<file path="src/rtl/pcss_pkg.sv">
// rtl/pcss_pkg.sv - shared state encoding and default timing constants for the timestep scheduler
package pcss_pkg;

  localparam int DATA_WIDTH = 64;
  localparam int TIK_CNT    = 8;
  localparam int TIK_LEN    = 7;
  localparam int DRAIN_CYC  = 16;

  typedef enum logic [2:0] {
    ST_IDLE,
    ST_CFG,
    ST_SPK,
    ST_DRAIN,
    ST_TIK,
    ST_DONE
  } state_e;

  function automatic int max_int(input int a, input int b);
    return (a > b) ? a : b;
  endfunction

endpackage

</file>
<file path="src/rtl/pcss_step_sched_if.sv">
// rtl/pcss_step_sched_if.sv - one stream channel (tdata/tvalid/tready/tlast/tkeep)
interface pcss_step_sched_if #(
  parameter int DATA_WIDTH = 64
);
  logic [DATA_WIDTH-1:0]   tdata;
  logic                    tvalid;
  logic                    tready;
  logic                    tlast;
  logic [DATA_WIDTH/8-1:0] tkeep;

  modport master (output tdata, output tvalid, output tlast, output tkeep, input tready);
  modport slave  (input tdata, input tvalid, input tlast, input tkeep, output tready);
endinterface

</file>
<file path="src/rtl/pcss_cyc_timer.sv">
// rtl/pcss_cyc_timer.sv - loadable down-counter; expire is high in the last counted cycle
module pcss_cyc_timer #(
  parameter int W = 5
) (
  input  logic         clk,
  input  logic         rst_n,
  input  logic         load,
  input  logic [W-1:0] load_val,
  output logic         expire
);

  logic [W-1:0] cnt_q;
  logic [W-1:0] cnt_d;

  // A load on the expiring cycle wins, so DRAIN can chain straight into TIK.
  always_comb begin
    cnt_d = cnt_q;
    if (load) begin
      cnt_d = load_val;
    end else if (cnt_q != '0) begin
      cnt_d = cnt_q - 1'b1;
    end
  end

  assign expire = (cnt_q == W'(1));

  always_ff @(posedge clk or negedge rst_n) begin
    if (!rst_n) begin
      cnt_q <= '0;
    end else begin
      cnt_q <= cnt_d;
    end
  end

endmodule

</file>
<file path="src/rtl/pcss_step_sched.sv">
// rtl/pcss_step_sched.sv - muxes cfg/spike streams onto one output and paces spike frames with tik pulses
module pcss_step_sched
  import pcss_pkg::*;
#(
  parameter int DATA_WIDTH = pcss_pkg::DATA_WIDTH,
  parameter int TIK_CNT    = pcss_pkg::TIK_CNT,
  parameter int TIK_LEN    = pcss_pkg::TIK_LEN,
  parameter int DRAIN_CYC  = pcss_pkg::DRAIN_CYC
) (
  input  logic                clk,
  input  logic                rst_n,
  input  logic                start,
  input  logic                cfg_en,
  input  logic [TIK_CNT-1:0]  num_steps,
  pcss_step_sched_if.slave    s_cfg,
  pcss_step_sched_if.slave    s_spk,
  pcss_step_sched_if.master   m,
  output logic                tik,
  output logic [TIK_CNT-1:0]  step_cnt,
  output logic                busy,
  output logic                done
);

  localparam int TMR_W = $clog2(max_int(TIK_LEN, DRAIN_CYC) + 1);

  state_e               state_q, state_d;
  logic [TIK_CNT-1:0]   num_steps_q, num_steps_d;
  logic [TIK_CNT-1:0]   step_cnt_q, step_cnt_d;
  logic                 tik_q, tik_d;
  logic                 busy_q, busy_d;
  logic                 done_q, done_d;
  logic                 tmr_load;
  logic [TMR_W-1:0]     tmr_val;
  logic                 tmr_expire;
  logic                 cfg_last_fire;
  logic                 spk_last_fire;

  // Zero-latency pass-through of whichever source the FSM currently owns.
  always_comb begin
    m.tdata      = {DATA_WIDTH{1'b0}};
    m.tkeep      = {(DATA_WIDTH/8){1'b0}};
    m.tvalid     = 1'b0;
    m.tlast      = 1'b0;
    s_cfg.tready = 1'b0;
    s_spk.tready = 1'b0;
    case (state_q)
      ST_CFG: begin
        m.tdata      = s_cfg.tdata;
        m.tkeep      = s_cfg.tkeep;
        m.tvalid     = s_cfg.tvalid;
        m.tlast      = s_cfg.tlast;
        s_cfg.tready = m.tready;
      end
      ST_SPK: begin
        m.tdata      = s_spk.tdata;
        m.tkeep      = s_spk.tkeep;
        m.tvalid     = s_spk.tvalid;
        m.tlast      = s_spk.tlast;
        s_spk.tready = m.tready;
      end
      default: ;
    endcase
  end

  assign cfg_last_fire = (state_q == ST_CFG) && s_cfg.tvalid && m.tready && s_cfg.tlast;
  assign spk_last_fire = (state_q == ST_SPK) && s_spk.tvalid && m.tready && s_spk.tlast;

  always_comb begin
    state_d     = state_q;
    num_steps_d = num_steps_q;
    step_cnt_d  = step_cnt_q;
    tik_d       = tik_q;
    tmr_load    = 1'b0;
    tmr_val     = TMR_W'(DRAIN_CYC);
    case (state_q)
      ST_IDLE, ST_DONE: begin
        if (start) begin
          num_steps_d = num_steps;
          step_cnt_d  = '0;
          if (cfg_en)                 state_d = ST_CFG;
          else if (num_steps != '0)   state_d = ST_SPK;
          else                        state_d = ST_DONE;
        end
      end
      ST_CFG: begin
        if (cfg_last_fire) state_d = (num_steps_q != '0) ? ST_SPK : ST_DONE;
      end
      ST_SPK: begin
        if (spk_last_fire) begin
          state_d  = ST_DRAIN;
          tmr_load = 1'b1;
        end
      end
      ST_DRAIN: begin
        if (tmr_expire) begin
          state_d  = ST_TIK;
          tik_d    = 1'b1;
          tmr_load = 1'b1;
          tmr_val  = TMR_W'(TIK_LEN);
        end
      end
      ST_TIK: begin
        if (tmr_expire) begin
          tik_d      = 1'b0;
          step_cnt_d = step_cnt_q + 1'b1;
          state_d    = (step_cnt_d == num_steps_q) ? ST_DONE : ST_SPK;
        end
      end
      default: state_d = ST_IDLE;
    endcase
    busy_d = (state_d == ST_CFG) || (state_d == ST_SPK) || (state_d == ST_DRAIN) || (state_d == ST_TIK);
    done_d = (state_d == ST_DONE);
  end

  always_ff @(posedge clk or negedge rst_n) begin
    if (!rst_n) begin
      state_q     <= ST_IDLE;
      num_steps_q <= '0;
      step_cnt_q  <= '0;
      tik_q       <= 1'b0;
      busy_q      <= 1'b0;
      done_q      <= 1'b0;
    end else begin
      state_q     <= state_d;
      num_steps_q <= num_steps_d;
      step_cnt_q  <= step_cnt_d;
      tik_q       <= tik_d;
      busy_q      <= busy_d;
      done_q      <= done_d;
    end
  end

  pcss_cyc_timer #(.W(TMR_W)) u_tmr (
    .clk      (clk),
    .rst_n    (rst_n),
    .load     (tmr_load),
    .load_val (tmr_val),
    .expire   (tmr_expire)
  );

  assign tik      = tik_q;
  assign step_cnt = step_cnt_q;
  assign busy     = busy_q;
  assign done     = done_q;

endmodule

</file>
<file path="src/flat_wrapper.sv">
// flat-port wrapper written by rule: the top's interface ports become plain ports
module pcss_step_sched_flat import pcss_pkg::*;
#(
  parameter int DATA_WIDTH = pcss_pkg::DATA_WIDTH,
  parameter int TIK_CNT    = pcss_pkg::TIK_CNT,
  parameter int TIK_LEN    = pcss_pkg::TIK_LEN,
  parameter int DRAIN_CYC  = pcss_pkg::DRAIN_CYC
)
  (clk, rst_n, start, cfg_en, num_steps, tik, step_cnt, busy, done, s_cfg_tdata, s_cfg_tvalid, s_cfg_tlast, s_cfg_tkeep, s_cfg_tready, s_spk_tdata, s_spk_tvalid, s_spk_tlast, s_spk_tkeep, s_spk_tready, m_tdata, m_tvalid, m_tlast, m_tkeep, m_tready);
  pcss_step_sched_if #(.DATA_WIDTH(DATA_WIDTH)) s_cfg_i ();
  pcss_step_sched_if #(.DATA_WIDTH(DATA_WIDTH)) s_spk_i ();
  pcss_step_sched_if #(.DATA_WIDTH(DATA_WIDTH)) m_i ();
  input  logic clk;
  input  logic rst_n;
  input  logic start;
  input  logic cfg_en;
  input  logic [TIK_CNT-1:0] num_steps;
  output logic tik;
  output logic [TIK_CNT-1:0] step_cnt;
  output logic busy;
  output logic done;
  input wire logic [$bits(s_cfg_i.tdata)-1:0] s_cfg_tdata;
  input wire logic [$bits(s_cfg_i.tvalid)-1:0] s_cfg_tvalid;
  input wire logic [$bits(s_cfg_i.tlast)-1:0] s_cfg_tlast;
  input wire logic [$bits(s_cfg_i.tkeep)-1:0] s_cfg_tkeep;
  output wire logic [$bits(s_cfg_i.tready)-1:0] s_cfg_tready;
  input wire logic [$bits(s_spk_i.tdata)-1:0] s_spk_tdata;
  input wire logic [$bits(s_spk_i.tvalid)-1:0] s_spk_tvalid;
  input wire logic [$bits(s_spk_i.tlast)-1:0] s_spk_tlast;
  input wire logic [$bits(s_spk_i.tkeep)-1:0] s_spk_tkeep;
  output wire logic [$bits(s_spk_i.tready)-1:0] s_spk_tready;
  output wire logic [$bits(m_i.tdata)-1:0] m_tdata;
  output wire logic [$bits(m_i.tvalid)-1:0] m_tvalid;
  output wire logic [$bits(m_i.tlast)-1:0] m_tlast;
  output wire logic [$bits(m_i.tkeep)-1:0] m_tkeep;
  input wire logic [$bits(m_i.tready)-1:0] m_tready;
  assign s_cfg_i.tdata = s_cfg_tdata;
  assign s_cfg_i.tvalid = s_cfg_tvalid;
  assign s_cfg_i.tlast = s_cfg_tlast;
  assign s_cfg_i.tkeep = s_cfg_tkeep;
  assign s_cfg_tready = s_cfg_i.tready;
  assign s_spk_i.tdata = s_spk_tdata;
  assign s_spk_i.tvalid = s_spk_tvalid;
  assign s_spk_i.tlast = s_spk_tlast;
  assign s_spk_i.tkeep = s_spk_tkeep;
  assign s_spk_tready = s_spk_i.tready;
  assign m_tdata = m_i.tdata;
  assign m_tvalid = m_i.tvalid;
  assign m_tlast = m_i.tlast;
  assign m_tkeep = m_i.tkeep;
  assign m_i.tready = m_tready;
  pcss_step_sched #(.DATA_WIDTH(DATA_WIDTH), .TIK_CNT(TIK_CNT), .TIK_LEN(TIK_LEN), .DRAIN_CYC(DRAIN_CYC)) u_core (.clk(clk), .rst_n(rst_n), .start(start), .cfg_en(cfg_en), .num_steps(num_steps), .s_cfg(s_cfg_i), .s_spk(s_spk_i), .m(m_i), .tik(tik), .step_cnt(step_cnt), .busy(busy), .done(done));
endmodule
</file>
<file path="config.mk">
export PLATFORM = ihp-sg13g2
export DESIGN_NAME = pcss_step_sched_flat
export DESIGN_NICKNAME = d
export VERILOG_FILES = /design/src/rtl/pcss_pkg.sv /design/src/rtl/pcss_step_sched_if.sv /design/src/rtl/pcss_cyc_timer.sv /design/src/rtl/pcss_step_sched.sv /design/src/flat_wrapper.sv
export SDC_FILE = /design/constraint.sdc
export NUM_CORES = 1
export LEC_CHECK = 0
export ABC_AREA = 1
export BUFFER_PORTS_ARGS = -buffer_cell sg13g2_buf_2
export CAP_MARGIN = 20
export CORE_ASPECT_RATIO = 1.25
export CORE_MARGIN = 20
export CORE_UTILIZATION = 45
export CTS_CLUSTER_SIZE = 8
export DETAILED_ROUTE_END_ITERATION = 16
export GPL_ROUTABILITY_DRIVEN = 1
export GPL_TIMING_DRIVEN = 0
export PLACE_DENSITY = 0.92
export SETUP_SLACK_MARGIN = 0.1
export SLEW_MARGIN = 20
export SYNTH_ARGS = -nofsm -noshare
export SYNTH_HDL_FRONTEND = slang
export SYNTH_SLANG_ARGS = --single-unit
</file>
<file path="constraint.sdc">
create_clock -name clk -period 3.75 [get_ports clk]
set_input_delay 0.375 -clock clk [delete_from_list [all_inputs] [get_ports clk]]
set_output_delay 0.375 -clock clk [all_outputs]
set_load 0.01 [all_outputs]
</file>
==> reports/qor.yml, run 1 <==
route:
  first_pass_iters: 4
  finalWirelength_um: 19260
  drt_iter0_markers: 356
  drc: 0
  wire_per_inst_um: 26.82
  vias: 3926
  avgViaCountPerCell: 5.468
  detail-route-antenna-nets: 0
timing:
  hold_viol: 0
  rsz0062_at_grt: "no"
  slew_headroom_pct: 88.44
  finalSetupViolCount: 0
  period_minus_slack_ns: 2.028
  fin_crit_sh_pct: 54.07
  fmax_mhz: 493.2
  drv_fanout: 0
  worst_pin_slew_ns: 0.2899
  worst_slack_ns: 1.722
  finalSetupTns_ns: 0
  skew_ns: 0.008306
  finalMaxSlewViolations: 0
global_routing:
  overflow: 0
  grt_pass1_wl_um: 27560
  grt_pass1_vias: 3544
  antenna_found_initial: 0
  grt_max_degree: 9
  grt_use_total_pct: 13.27
clocking:
  cts_sinks: 27
  cts_tree: "done"
  root_buffer: "buf_4"
  clk_latency_ns: 0.20
  hold_buffers: 0
  cts.clk_slew.worst_paths_ns: 0.05
  cts-resized-gates: 0
  clk_path_buf_depth: 2
  cts_setup_buffers: 0
  cts_max_level: 2
  numCtsBuffers: 5
yosys:
  synth.cell_area_sq_um: 4505
  syn_nets: 604
  synth_cell_types: 22
  synth.most_common_cell: "nand2_1"
  syn-instance-count: 443
  synth.top_cell.area_share_pct: 29.36
  ys_ff_latch: 27
  synth_seq_area_share_pct: 29.36
  synth_area_per_cell_sq_um: 10.17
  ys.flop_type: "dfrbpq_1"
  yosys.area.top_type: "dfrbpq_1"
  yosys-top-cells-area: "dfrbpq_1, nand2_1, o21ai_1"
  synth_commonest_cells: "nand2_1, inv_1, o21ai_1"
  yosys_warnings: 1
power_and_ir_drop:
  switching_power_mw: 0.8195
  seqPwrFrac_pct: 31.3
  p_clk_share_pct: 6.0
  power_per_cell_area_nw_per_um2: 267.9
  pwr-share-comb_pct: 62.7
  swShare_pct: 43.81
  ir_drop_mv: 3.139
  p_leak_nw: 204.6
  p_int_mw: 1.051
worst_setup_path:
  arrival_ns: 1.65
  criticalPathCategory: "reg2out"
  crit_start: "u_core.state_q[0]"
  cp_data_required_time_ns: 3.38
  cp-start-kind: "flop"
  end_kind: "primary output"
  reg2reg_from: "u_core.step_cnt[0]"
  worst-path-max-fanout: 8
layout:
  antenna_cells: 0
  syn_to_final_growth_pct: 55.01
  fillers: 469
  nNetsFinal: 880
  drive_above_1_share_pct: 36.21
floorplan:
  rows: 28
  chipHeight_um: 151.9
  start_util_pct: 47.68
  dieArea_sq_um: 19670
  core_sq_um: 9449
  die_x_um: 129.5
  io_pins: 248
  nWellTaps: 0
place:
  place_congestion: 0.7581
  place_hpwl_um: 17420
  dp_slack_ns: 1.911
  io_buffers: 247
worst_hold_path:
  hold_class: "reg2reg"
  min_from: "u_core.tik"
job:
  maxCapViolCount: 0
status:
  run_status: "completed"
==> metrics by stage <==
stage	hold WS (ns)	cells	instance area, sq um	util, %	total power [mW]
floorplan	0.2789	443	4505	-	1.161
global placement	0.2866	690	6746	71.39	1.661
detailed placement	0.2940	712	6906	73.08	1.754
CTS	0.3100	718	6984	73.91	1.865
global route	0.3271	718	6984	73.91	1.992
finish	0.3084	718	6984	73.91	1.871
==> final timing paths <==
check	to	slack [ns]	cells past startpoint
setup / recovery	m_tdata[20]	1.72	11
hold / removal	u_core.tik	0.31	2
setup reg to reg	u_core.busy	2.12	11
hold reg to reg	u_core.tik	0.31	2
max in group asynchronous	u_core.num_steps_q[2]	2.90	3
min in group asynchronous	u_core.tik	0.55	2
==> logic make-up after synthesis <==
logic type / Yosys count / synth area share, %
multiplexers: 1 / 0.4027
buffers and inverters: 129 / 16.31
flip-flops: 27 / 29.36
AO/OA/AOI/OAI: 102 / 20.86
AND/OR/NAND/NOR: 178 / 31.13
XOR/XNOR: 6 / 1.933
==> area by class of cell <==
type                            instances  area, sq um  area share (%)
Clock inverter                          1        5.443         0.07794
Clock buffer                            5        72.58           1.039
Inverter                              111        604.2           8.652
Timing Repair Buffer                  269         2400           34.37
Buffer                                 18        130.6           1.871
Sequential cell                        27         1323           18.94
Multi-Input combinational cell        287         2448           35.05
==> sequential cells by signal, indices dropped and copies added, names as in the netlist <==
name	count
u_core.busy	1
u_core.done	1
u_core.num_steps_q	8
u_core.state_q	3
u_core.step_cnt	8
u_core.tik	1
u_core.u_tmr.cnt_q	5
==> power groups by stage <==
stage	Sequential, mW	Clock (mW)	Combinational (mW)
floorplan	0.576	0	0.584
global placement	0.584	0	1.08
detailed placement	0.589	0	1.16
CTS	0.584	0.114	1.17
global route	0.592	0.123	1.28
finish	0.585	0.112	1.17
==> layer usage <==
layer | GRT usage [%] | routed length [um]
Metal2 | 33.54 | 9471
Metal3 | 20.61 | 8380
Metal4 | 0.1385 | 1361
Metal5 | 0 | 42
==> worst max-delay path, stage by stage (launching register included) <==
cell and delay, ns:
dfrbpq_1 0.22, inv_1 0.09, nor2_1 0.07, inv_1 0.08, nor2_2 0.07, buf_1 0.11, buf_1 0.17, buf_1 0.15
buf_1 0.20, nand2_1 0.10, o21ai_1 0.08, buf_2 0.13
==> layout by cell type (no fill, tap or decap), types with 2 or more instances in the layout <==
cell	netlist	final
nor2_2	3	3
nand2_1	119	119
nor2_1	15	15
nor3_1	8	8
nand4_1	4	4
nor4_1	4	4
nand2_2	4	4
inv_1	111	112
dfrbpq_1	27	27
nand2b_1	6	6
buf_1	18	40
buf_2	0	247
o21ai_1	92	92
nand3_1	12	12
xnor2_1	5	5
a221oi_1	2	2
buf_4	0	5
a21oi_1	7	7
No activity file was read; power rests on OpenSTA's default activity.
==> run 2, diff against run 1 <==
- CORE_UTILIZATION: 45 -> 37
- PLACE_DENSITY: 0.92 -> 0.81
- clock period: 3.75 -> 1.7 ns (I/O delays scaled with it)
==> reports/qor.yml, run 2 (synthesis results as in run 1) <==
status:
  run_status: "completed"
global_routing:
  grt_use_total_pct: 10.91
  overflow: 0
  grt_pass1_vias: 3571
  antenna_found_initial: 0
  grt_pass1_wl_um: 26590
  grt_max_degree: 9
worst_setup_path:
  cp-start-kind: "flop"
  worst-path-max-fanout: 8
  cp_data_required_time_ns: 1.53
  arrival_ns: 1.33
  crit_family: "buffers and inverters"
  crit_path_top_delay_cell: "dfrbpq_2"
  path_buf_inv: 7
  end_kind: "primary output"
  criticalPathCategory: "reg2out"
  critPathMaxStageDelay_ns: 0.21
  cp_cell_sequence: "inv_2 > nor3_2 > inv_2 > buf_2 > buf_4 > buf_1 > buf_4 > o21ai_1 > buf_2"
timing:
  skew_ns: 0.007606
  fin_crit_sh_pct: 88.39
  worst_slack_ns: 0.1973
  finalSetupTns_ns: 0
  rsz0062_at_grt: "no"
  finalSetupViolCount: 0
  hold_viol: 0
  worst_pin_slew_ns: 0.2938
  period_minus_slack_ns: 1.503
  finalMaxSlewViolations: 0
  whs_ns: 0.1578
  drv_fanout: 0
  slew_headroom_pct: 88.28
  fmax_mhz: 665.5
layout:
  antenna_cells: 0
  register_area_sq_um: 1330
  multi_input_area_sq_um: 2459
  drive_above_1_share_pct: 40.47
  nNetsFinal: 886
  syn_to_final_growth_pct: 58.92
  final_common_cell: "buf_2"
  final_cell_mix: "buf_2, nand2_1, inv_1"
  stdcell_count: 724
  final_area_sq_um: 7160
  fillers: 687
route:
  drc: 0
  wire_per_inst_um: 25.76
  finalWirelength_um: 18650
  first_pass_iters: 5
  detail-route-antenna-nets: 0
  drt_iter0_markers: 231
  vias: 3774
  avgViaCountPerCell: 5.213
place:
  dpl.cell_count: 713
  place_congestion: 0.7228
  io_buffers: 247
  dp_slack_ns: 0.1191
  dpl_cell_area_sq_um: 6913
  place_hpwl_um: 16620
power_and_ir_drop:
  ir_drop_mv: 13.46
  p_leak_nw: 312.4
  switching_power_mw: 1.812
  seqPwrFrac_pct: 30.2
  swShare_pct: 42.37
  pwr-share-comb_pct: 64.0
  p_int_mw: 2.465
  power_per_cell_area_nw_per_um2: 597.4
  p_clk_share_pct: 5.8
clocking:
  numCtsBuffers: 5
  cts_tree: "done"
  cts_max_level: 2
  hold_buffers: 0
  root_buffer: "buf_4"
  cts.clk_slew.worst_paths_ns: 0.05
  cts_sinks: 27
  clk_latency_ns: 0.20
  clk_path_buf_depth: 2
floorplan:
  core_sq_um: 11530
  start_util_pct: 39.07
  dieArea_sq_um: 22660
  chipHeight_um: 163.4
  nWellTaps: 0
  die_x_um: 138.7
  io_pins: 248
  rows: 31
job:
  maxCapViolCount: 0
worst_hold_path:
  hold_class: "in2reg"
run 2: layout make-up:
| cell class | instances | area share (%) |
|---|---|---|
| buffer | 18 | 2.002 |
| sequential | 27 | 18.58 |
| timing repair buffer | 275 | 35.45 |
| clock inverter | 1 | 0.07603 |
| clock buffer | 5 | 1.014 |
| multi-input combinational | 287 | 34.34 |
| inverter | 111 | 8.540 |
run 2: final timing paths:
path / from / to / slack [ns] / cells past startpoint
max in group asynchronous: rst_n / u_core.busy / 1.13 / 3
min in group asynchronous: rst_n / u_core.step_cnt[6] / 0.45 / 3
max: u_core.state_q[1] / m_tdata[10] / 0.20 / 9
min: num_steps[4] / u_core.num_steps_q[4] / 0.16 / 3
max reg2reg: u_core.step_cnt[2] / u_core.busy / 0.22 / 13
min reg2reg: u_core.tik / u_core.tik / 0.30 / 2
run 2: power groups by stage:
stage | Sequential [mW] | Clock (mW) | Combinational (mW)
final | 1.29 | 0.247 | 2.74
after global routing | 1.31 | 0.275 | 2.97
after CTS | 1.29 | 0.252 | 2.62
after detailed placement | 1.30 | 0 | 2.55
after global placement | 1.29 | 0 | 2.38
after floorplan | 1.27 | 0 | 1.29
run 2: worst min-delay path: cells and delay by family:
family / cells / cell delay (ns)
buf+inv: 2 / 0.10
compound gates: 1 / 0.06
run 2: timing repair:
action / CTS / global route
endpoints found under the setup margin: 61 / 64
pin swaps: 1 / 6
endpoints found under the hold margin: 0 / 0
setup buffers: 0 / 5
gates resized for setup: 20 / 24
run 2: metrics by stage:
stage	utilization, %	power, mW
after floorplan	-	2.560
after global placement	58.51	3.675
after global routing	62.09	4.559
after CTS	61.09	4.163
after detailed placement	59.95	3.848
final	62.09	4.277
run 2: per-layer routing:
metal | wire (um) | GRT usage [%] | up-vias
Metal3 | 8594 | 17.50 | 156
Metal4 | 954 | 0.1672 | 0
Metal2 | 9101 | 27.29 | 1683
Metal1 | - | - | 1935
Metal5 | 0 | 0 | -
==> run 3, diff against run 2 <==
--- a/config.mk
+++ b/config.mk
@@ -21,3 +21,4 @@
 export SYNTH_ARGS = -nofsm -noshare
 export SYNTH_HDL_FRONTEND = slang
+export SYNTH_HIERARCHICAL = 1
 export SYNTH_SLANG_ARGS = --single-unit
==> constraint.sdc (replaced) <==
create_clock -name clk -period 1.7 [get_ports clk]
set_input_delay 0.255 -clock clk [delete_from_list [all_inputs] [get_ports clk]]
set_output_delay 0.255 -clock clk [all_outputs]
set_load 0.01 [all_outputs]
==> reports/qor.yml, run 3 <==
worst_setup_path:
  cp_data_required_time_ns: 1.44
  path_buf_inv: 6
  cp_cell_sequence: "inv_2 > nor2_2 > nand2_2 > buf_2 > buf_4 > buf_2 > buf_4 > o21ai_1 > buf_2"
  crit_path_top_delay_cell: "dfrbpq_2"
  cp-start-kind: "flop"
  critical_path.most_common_cell: "buf_2"
  criticalPathCategory: "reg2out"
  end_kind: "primary output"
  critPathMaxStageDelay_ns: 0.20
  arrival_ns: 1.24
  worst-path-max-fanout: 8
  crit_family: "buffers and inverters"
place:
  io_buffers: 247
  place_hpwl_um: 17410
  place_congestion: 0.7362
layout:
  final_cell_mix: "buf_2, nand2_1, inv_1"
  nNetsFinal: 891
  drive_above_1_share_pct: 40.74
  syn_to_final_growth_pct: 59.47
  fillers: 700
  utilization_pct: 60.77
  final_common_cell: "buf_2"
  antenna_cells: 0
route:
  drt_iter0_markers: 229
  avgViaCountPerCell: 5.364
  drc: 0
  first_pass_iters: 4
  vias: 3910
  finalWirelength_um: 19580
  wire_per_inst_um: 26.86
  detail-route-antenna-nets: 0
power_and_ir_drop:
  p_int_mw: 2.456
  p_clk_share_pct: 5.9
  ir_drop_mv: 6.420
  p_leak_nw: 337.6
  switching_power_mw: 1.741
  swShare_pct: 41.48
  pwr-share-comb_pct: 63.3
  seqPwrFrac_pct: 30.8
  power_per_cell_area_nw_per_um2: 577.5
timing:
  rsz0062_at_grt: "yes"
  slew_headroom_pct: 83.42
  worst_pin_slew_ns: 0.4158
  hold_viol: 0
  finalMaxSlewViolations: 0
  period_minus_slack_ns: 1.496
  finalSetupTns_ns: 0
  drv_fanout: 0
  fmax_mhz: 668.5
  fin_crit_sh_pct: 87.99
  skew_ns: 0.006096
  finalSetupViolCount: 0
clocking:
  cts_max_level: 2
  clk_path_buf_depth: 2
  cts_tree: "done"
  cts_sinks: 27
  clk_latency_ns: 0.20
  cts.clk_slew.worst_paths_ns: 0.05
  numCtsBuffers: 5
  hold_buffers: 0
  root_buffer: "buf_4"
global_routing:
  antenna_found_initial: 0
  grt_max_degree: 9
  overflow: 0
  grt_pass1_wl_um: 27530
  grt_pass1_vias: 3507
  grt_use_total_pct: 11.29
floorplan:
  dieArea_sq_um: 22850
  nWellTaps: 0
  rows: 32
  core_sq_um: 11960
  chipHeight_um: 164.1
  io_pins: 248
  start_util_pct: 38.11
  die_x_um: 139.3
yosys:
  yosys-top-cells-area: "dfrbpq_1, nand2_1, o21ai_1"
  synth.cell_area_sq_um: 4558
  ys_ff_latch: 27
  synth.top_cell.area_share_pct: 29.02
  synth_area_per_cell_sq_um: 10.27
  syn-instance-count: 444
  synth_cell_types: 25
  yosys_warnings: 5
  syn_nets: 605
  yosys.area.top_type: "dfrbpq_1"
  ys.flop_type: "dfrbpq_1"
  synth_seq_area_share_pct: 29.02
  synth.most_common_cell: "nand2_1"
  synth_commonest_cells: "nand2_1, inv_1, o21ai_1"
status:
  run_status: "completed"
job:
  maxCapViolCount: 0
worst_hold_path:
  hold_class: "in2reg"
## run 3: kinds of logic (layout without fill, tap and decap cells)
logic type             count (synthesis)  count (layout)  synth area share [%]
AND/OR/NAND/NOR                      195             195                 34.12
buffers and inverters                116             401                 14.53
XOR/XNOR                               5               5                 1.592
AO/OA/AOI/OAI                         97              97                 19.39
multiplexers                           3               3                 1.194
flip-flops                            27              27                 29.02
other                                  1               1                0.1592
## run 3: what timing repair did
action / 4_1_cts / 5_1_grt
resized for setup: 21 / 26
pin swaps: 1 / 9
endpoints found under the hold margin: 0 / 0
setup buffers: 0 / 11
setup endpoints to repair: 48 / 72
## run 3: worst paths after layout
path / to / cells after the start / startpoint / slack [ns]
max: m_tdata[22] / 9 / u_core/state_q[0] / 0.20
min: u_core/num_steps_q[3] / 3 / num_steps[3] / 0.22
max reg2reg: u_core/num_steps_q[2] / 10 / u_core/state_q[0] / 0.21
min reg2reg: u_core/u_tmr/cnt_q[4] / 2 / u_core/u_tmr/cnt_q[4] / 0.31
max in group asynchronous: u_core/u_tmr/cnt_q[4] / 4 / rst_n / 0.70
min in group asynchronous: u_core/state_q[1] / 2 / rst_n / 0.44
## run 3: layout make-up
type	instances	area [sq um]	area share, %
Buffer	16	125.2	1.722
Clock inverter	1	5.443	0.07489
Sequential cell	27	1332	18.32
Inverter	100	549.8	7.564
Clock buffer	5	72.58	0.9985
Timing Repair Buffer	279	2587	35.60
Tie cell	1	7.258	0.09985
Multi-Input combinational cell	300	2589	35.62
## run 3: power groups by stage
stage	clock (mW)	combinational, mW	sequential [mW]
after floorplan	0	1.25	1.28
after global routing	0.277	2.87	1.31
after global placement	0	2.29	1.30
after detailed placement	0	2.43	1.30
final	0.247	2.66	1.29
after CTS	0.255	2.52	1.29
## run 3: per-stage QoR
stage / instance area (sq um) / total power, mW / worst slack [ns] / hold WS (ns) / cells
floorplan: 4558 / 2.534 / 0.3502 / 0.2825 / 444
global placement: 6799 / 3.585 / 0.1782 / 0.3009 / 691
detailed placement: 6951 / 3.736 / 0.1511 / 0.3027 / 712
CTS: 7091 / 4.063 / 0.1012 / 0.2170 / 718
global route: 7268 / 4.462 / 0.08549 / 0.2179 / 729
finish: 7268 / 4.197 / 0.2042 / 0.2237 / 729
## run 3: tightest hold or removal path, stage by stage
cell,delay [ns]
buf_2,0.06
nand2_1,0.04
o21ai_1,0.04
## run 3: layer usage
layer	track usage (%)	routed length [um]	vias to the layer above
Metal2	28.16	8938	1792
Metal1	-	-	1952
Metal5	0	0	-
Metal4	0.3768	1248	0
Metal3	18.03	9396	166
